### src/rtl/rhs_seq_ctrl.sv
// Frame sequencer for two RHS stimulation/recording chips sharing one SPI master.
// Optional WAIT_RX watchdog is enabled by defining RHS_SEQ_TIMEOUT_EN.
module rhs_seq_ctrl #(
  parameter int WORD_LENGTH = 32,
  parameter int N_CH        = 16,
  parameter int TIMEOUT     = 255
) (
  input  logic                   clk,
  input  logic                   reset,
  input  logic                   start,
  input  logic                   continuous,
  input  logic                   stop,
  output logic                   busy,
  output logic                   frame_done,
  output logic                   err,
  output logic                   spi_data_v,
  input  logic                   spi_ready,
  input  logic                   spi_data_out_v,
  output logic [WORD_LENGTH-1:0] spi_cmd_1,
  output logic [WORD_LENGTH-1:0] spi_cmd_2,
  input  logic [WORD_LENGTH-1:0] spi_rx_1,
  input  logic [WORD_LENGTH-1:0] spi_rx_2,
  output logic                   sample_v,
  output logic [3:0]             sample_ch,
  output logic [15:0]            sample_1,
  output logic [15:0]            sample_2
);

  typedef enum logic [1:0] {
    S_IDLE    = 2'd0,
    S_ISSUE   = 2'd1,
    S_WAIT_RX = 2'd2,
    S_EMIT    = 2'd3
  } state_t;

  localparam logic [4:0]             LAST_SLOT = 5'(N_CH + 1);
  localparam logic [WORD_LENGTH-1:0] FLUSH_CMD = WORD_LENGTH'(32'hC0FF_0000);

  // Slots below N_CH convert their own channel; the two trailing slots flush the pipeline.
  function automatic logic [WORD_LENGTH-1:0] slot_cmd(input logic [4:0] slot);
    logic [WORD_LENGTH-1:0] cmd;
    if (slot < 5'(N_CH)) begin
      cmd = WORD_LENGTH'({10'd0, 1'b0, slot, 16'd0});
    end else begin
      cmd = FLUSH_CMD;
    end
    return cmd;
  endfunction

  state_t                   state_q;
  logic [4:0]               slot_q;
  logic                     stop_q;
  logic                     busy_q;
  logic                     frame_done_q;
  logic                     spi_data_v_q;
  logic [WORD_LENGTH-1:0]   spi_cmd_q;
  logic                     sample_v_q;
  logic [3:0]               sample_ch_q;
  logic [15:0]              sample_1_q;
  logic [15:0]              sample_2_q;

`ifdef RHS_SEQ_TIMEOUT_EN
  localparam int             WD_W     = (TIMEOUT > 1) ? $clog2(TIMEOUT) : 1;
  localparam logic [WD_W-1:0] WD_LIMIT = WD_W'(TIMEOUT - 1);
  logic [WD_W-1:0] wd_cnt_q;
  logic            err_q;
`endif

  // Sequencer FSM with all outputs registered.
  always_ff @(posedge clk or negedge reset) begin
    if (!reset) begin
      state_q      <= S_IDLE;
      slot_q       <= 5'd0;
      stop_q       <= 1'b0;
      busy_q       <= 1'b0;
      frame_done_q <= 1'b0;
      spi_data_v_q <= 1'b0;
      spi_cmd_q    <= '0;
      sample_v_q   <= 1'b0;
      sample_ch_q  <= 4'd0;
      sample_1_q   <= 16'd0;
      sample_2_q   <= 16'd0;
`ifdef RHS_SEQ_TIMEOUT_EN
      wd_cnt_q     <= '0;
      err_q        <= 1'b0;
`endif
    end else begin
      frame_done_q <= 1'b0;
      sample_v_q   <= 1'b0;
`ifdef RHS_SEQ_TIMEOUT_EN
      err_q        <= 1'b0;
`endif
      if (state_q != S_IDLE && stop) begin
        stop_q <= 1'b1;
      end
      case (state_q)
        S_IDLE: begin
          if (start) begin
            state_q      <= S_ISSUE;
            slot_q       <= 5'd0;
            busy_q       <= 1'b1;
            spi_data_v_q <= 1'b1;
            spi_cmd_q    <= slot_cmd(5'd0);
          end
        end
        S_ISSUE: begin
          if (spi_ready) begin
            state_q      <= S_WAIT_RX;
            spi_data_v_q <= 1'b0;
`ifdef RHS_SEQ_TIMEOUT_EN
            wd_cnt_q     <= '0;
`endif
          end
        end
        S_WAIT_RX: begin
          if (spi_data_out_v) begin
            state_q <= S_EMIT;
            // Results lag commands by two slots, so the first two responses are discarded.
            if (slot_q >= 5'd2) begin
              sample_v_q   <= 1'b1;
              sample_ch_q  <= 4'(slot_q - 5'd2);
              sample_1_q   <= spi_rx_1[15:0];
              sample_2_q   <= spi_rx_2[15:0];
              frame_done_q <= (slot_q == LAST_SLOT);
            end
          end
`ifdef RHS_SEQ_TIMEOUT_EN
          else if (wd_cnt_q == WD_LIMIT) begin
            state_q <= S_IDLE;
            slot_q  <= 5'd0;
            busy_q  <= 1'b0;
            stop_q  <= 1'b0;
            err_q   <= 1'b1;
          end else begin
            wd_cnt_q <= wd_cnt_q + WD_W'(1);
          end
`endif
        end
        S_EMIT: begin
          if (slot_q != LAST_SLOT) begin
            state_q      <= S_ISSUE;
            slot_q       <= slot_q + 5'd1;
            spi_data_v_q <= 1'b1;
            spi_cmd_q    <= slot_cmd(slot_q + 5'd1);
          end else if (continuous && !stop_q && !stop) begin
            state_q      <= S_ISSUE;
            slot_q       <= 5'd0;
            spi_data_v_q <= 1'b1;
            spi_cmd_q    <= slot_cmd(5'd0);
          end else begin
            state_q <= S_IDLE;
            slot_q  <= 5'd0;
            busy_q  <= 1'b0;
            stop_q  <= 1'b0;
          end
        end
        default: begin
          state_q      <= S_IDLE;
          slot_q       <= 5'd0;
          busy_q       <= 1'b0;
          stop_q       <= 1'b0;
          spi_data_v_q <= 1'b0;
        end
      endcase
    end
  end

  assign busy       = busy_q;
  assign frame_done = frame_done_q;
  assign spi_data_v = spi_data_v_q;
  assign spi_cmd_1  = spi_cmd_q;
  assign spi_cmd_2  = spi_cmd_q;
  assign sample_v   = sample_v_q;
  assign sample_ch  = sample_ch_q;
  assign sample_1   = sample_1_q;
  assign sample_2   = sample_2_q;

`ifdef RHS_SEQ_TIMEOUT_EN
  assign err = err_q;
`else
  assign err = 1'b0;
`endif

  // Upper response bits carry no ADC data.
  logic unused_s;
  assign unused_s = ^{spi_rx_1[WORD_LENGTH-1:16], spi_rx_2[WORD_LENGTH-1:16], 32'(TIMEOUT)};

endmodule
### config.mk
export PLATFORM = asap7
export DESIGN_NAME = rhs_seq_ctrl
export DESIGN_NICKNAME = d
export VERILOG_FILES = /design/src/rtl/rhs_seq_ctrl.sv
export SDC_FILE = /design/constraint.sdc
export NUM_CORES = 1
export LEC_CHECK = 0
export BUFFER_PORTS_ARGS = -buffer_cell BUFx2_ASAP7_75t_R
export CORE_UTILIZATION = 40
export CORNER = WC
export DETAILED_ROUTE_END_ITERATION = 8
export PLACE_DENSITY_LB_ADDON = 0.15
export RECOVER_POWER = 25
export SYNTH_ARGS = -nofsm -noshare
export SYNTH_HDL_FRONTEND = slang
export SYNTH_SLANG_ARGS = --single-unit
export TNS_END_PERCENT = 30
### constraint.sdc
# times in ps, capacitances in fF
create_clock -name clk -period 342 [get_ports clk]
set_input_delay 34.2 -clock clk [delete_from_list [all_inputs] [get_ports clk]]
set_output_delay 34.2 -clock clk [all_outputs]
set_load 3 [all_outputs]
==> impl_metrics.yaml <==
outcome:
  outcome: "finished with violations"
  violations: "max-slew violations, negative setup slack"
timing:
  worst_pin_slew_ps: 352
  max_freq_mhz: 2650
  finalMaxSlewViolations: 54
  rsz0062_at_grt: "yes"
  final-hold-violation-count: 0
  fin_crit_ps: 377
  max-slew-margin-rel_pct: -9.97
  layout_setup_ws_ps: -34.7
  setup_viol: 46
  clock_skew_ps: 9.35
  finalCritPeriodShare_pct: 110
global_routing:
  grt_max_degree: 54
  track_usage_pct: 7.06
  grt_pass1_vias: 3016
  grt_pass1_wl_microns: 1370
  overflow: 0
clocking:
  h-tree-depth: 2
  clockBufferDepth: 2
  numClockSinks: 53
  numCtsBuffers: 5
  cts_setup_buffers: 0
  root_buffer: "BUFx2"
  clock_latency_ps: 87
  clk_pin_slew_ps: 74
  cts_tree: "built"
power_and_ir_drop:
  peakVddDrop_mv: 4.13
  switching_share_pct: 39.8
  p_per_area_mw_per_mm2: 13700
  power_frac_seq_pct: 33.1
  power_switching_mw: 0.303
  p_leak_nw: 584
  clockPowerShare_pct: 10.1
  p_int_mw: 0.458
  combPwrFrac_pct: 56.8
floorplanning:
  die_w_microns: 12.1
  fp-row-count: 37
  dieArea_sq_um: 146
  fp.dieH_microns: 12.1
  io_pins: 176
  core-area_sq_um: 100
  initial_core_util_pct: 40.7
final_layout:
  register_area_sq_um: 20.1
  n_antenna_cell: 0
  final_area_sq_um: 55.7
  multi_input_area_sq_um: 13.2
  nets: 575
  final_cell_mix: "BUFx2, DFFASRHQNx1, TIEHIx1"
  area_growth_pct: 36.6
  instances_no_fill: 579
  drive_above_1_share_pct: 51.3
  fillCellCount: 591
  layout_commonest_cell: "BUFx2"
placed_design:
  hpwl_microns: 600
  finalWeightedCongestion: 0.505
  io_buffers: 98
  post-place-cells: 525
  post-place-ws_ps: -29.7
  place_area_sq_um: 51.1
hold_path:
  min_to: "sample_1[10]$_DFFE_PN0P_"
  hold_path_startpoint: "spi_rx_1[10]"
  hp-class: "in2reg"
  min_path_cells: 4
routing:
  dr_wl_m4_microns: 68
  top_layer: "M5"
  antenna_left: 0
  drc: 0
  wirelength_microns: 858
  vias: 3052
  wl_per_cell_microns: 1.48
  wl_m2_microns: 311
  routed_via_density: 5.27
  wl_m3_microns: 408
  drt_pass1_iterations: 2
  drt_iter0_drc: 41
synth:
  yosys_warnings: 1
  ys_seq_area_share_pct: 49.2
  ys_ff_latch: 53
  synth_area_sq_um: 40.8
  yosys.area.top_type: "DFFASRHQNx1"
  ys_types: 30
  synth_top_area_share_pct: 49.2
  synth_area_leaders: "DFFASRHQNx1, BUFx2, AND2x2, AO21x2, INVx1"
  avgSynthCellArea_sq_um: 0.134
  synth_cells: 304
critical_path:
  critPathLaunchType: "flip-flop"
  worst-r2r-cell-count: 5
  critical_path_arrival_ps: 441
  criticalPathCategory: "reg2reg"
  r2r-end: "spi_cmd_1[17]$_DFFE_PN0P_"
  reg2reg_from: "slot_q[1]$_DFFE_PN0P_"
  cp-end-kind: "flip-flop"
  crit_fanout: 5
  cp.required_ps: 406
  r2r_setup_slack_ps: -35
flow_run:
  maxCapViolations: 0
==> metal layers <==
layer,track usage (%),up-vias
M6,0,0
M5,3.66,0
M2,15.2,1584
M4,2.46,93
M3,13.5,200
M7,0,-
M1,-,1175
==> metrics by stage <==
step / utilization [%] / total power [mW] / hold slack (ps) / setup TNS, ps
2_1_floorplan: - / 0.573 / 5.95 / -963
4_1_cts: 55.0 / 0.759 / 1.30 / -954
3_5_place_dp: 51.0 / 0.671 / 72.0 / -940
3_3_place_gp: 51.0 / 0.669 / 72.0 / -791
6_report: 55.6 / 0.762 / 11.2 / -1119
5_1_grt: 55.6 / 0.795 / 0.970 / -1731
==> how the worst max path moves through the flow <==
stage | from | end | slack [ps] | cells after the start
after floorplan | slot_q[0]$_DFFE_PN0P_ | spi_cmd_1[16]$_DFFE_PN0P_ | -40 | 6
after global placement | slot_q[1]$_DFFE_PN0P_ | spi_cmd_1[19]$_DFFE_PN0P_ | -30 | 5
after detailed placement | slot_q[1]$_DFFE_PN0P_ | spi_cmd_1[19]$_DFFE_PN0P_ | -30 | 5
after CTS | slot_q[1]$_DFFE_PN0P_ | spi_cmd_1[16]$_DFFE_PN0P_ | -38 | 5
after global routing | slot_q[1]$_DFFE_PN0P_ | spi_cmd_1[17]$_DFFE_PN0P_ | -47 | 5
final | slot_q[1]$_DFFE_PN0P_ | spi_cmd_1[17]$_DFFE_PN0P_ | -35 | 5
==> worst max-delay path, stage by stage (launching register included) <==
cell	delay (ps)
DFFASRHQNx1	128
OR4x1	71
XNOR2x1	35
OR3x1	49
AND3x2	44
AOI22x1	26
==> power by group through the flow <==
stage / Combinational [mW] / Clock, mW / Sequential (mW)
floorplan: 0.319 / 0 / 0.254
global placement: 0.414 / 0 / 0.255
detailed placement: 0.416 / 0 / 0.256
CTS: 0.427 / 0.0798 / 0.252
global route: 0.455 / 0.0839 / 0.256
finish: 0.433 / 0.0771 / 0.252
==> final cells by class <==
cell class / instances / share of cell area (%)
well taps: 74 / 3.87
tie cells: 98 / 7.69
multi-input cells: 128 / 23.7
inverters: 50 / 4.13
flip-flops and latches: 53 / 36.0
repair buffers: 167 / 22.8
clock inverters: 1 / 0.157
clock buffers: 7 / 1.39
repair inverters: 1 / 0.183
==> Yosys cell counts (all sizes together) <==
library cell and n:
AND2 32, AND3 5, AND4 1, AO21 36, AO221 1, AOI21 1, AOI22 6, BUF 71
DFFASRHQN 53, INV 50, NAND2 8, NOR2 4, OA21 9, OA211 2, OAI21 8, OR2 4
OR3 5, OR4 1, TIEHI 1, TIELO 1, XNOR2 4, XOR2 1
==> timing repair <==
action / 4_1_cts / 5_1_grt
hold buffers: 40 / 3
gates resized for setup: 8 / 16
gates cloned: 1 / 2
endpoints found under the hold margin: 91 / 14
setup endpoints to repair: 61 / 62
==> flip-flops by register name, indices dropped and copies added, names as in the netlist <==
signal,cells
busy,1
frame_done,1
sample_1,16
sample_2,16
sample_ch,4
sample_v,1
slot_q,5
spi_cmd_1,5
spi_data_v,1
state_q,2
stop_q,1
==> kinds of logic after synthesis <==
family,share of synthesized area [%]
compound gates,16.5
xor+xnor,2.00
other cells,0.214
buf+inv,18.9
flops,49.2
simple gates,13.1
No activity file was read; power rests on OpenSTA's default activity.
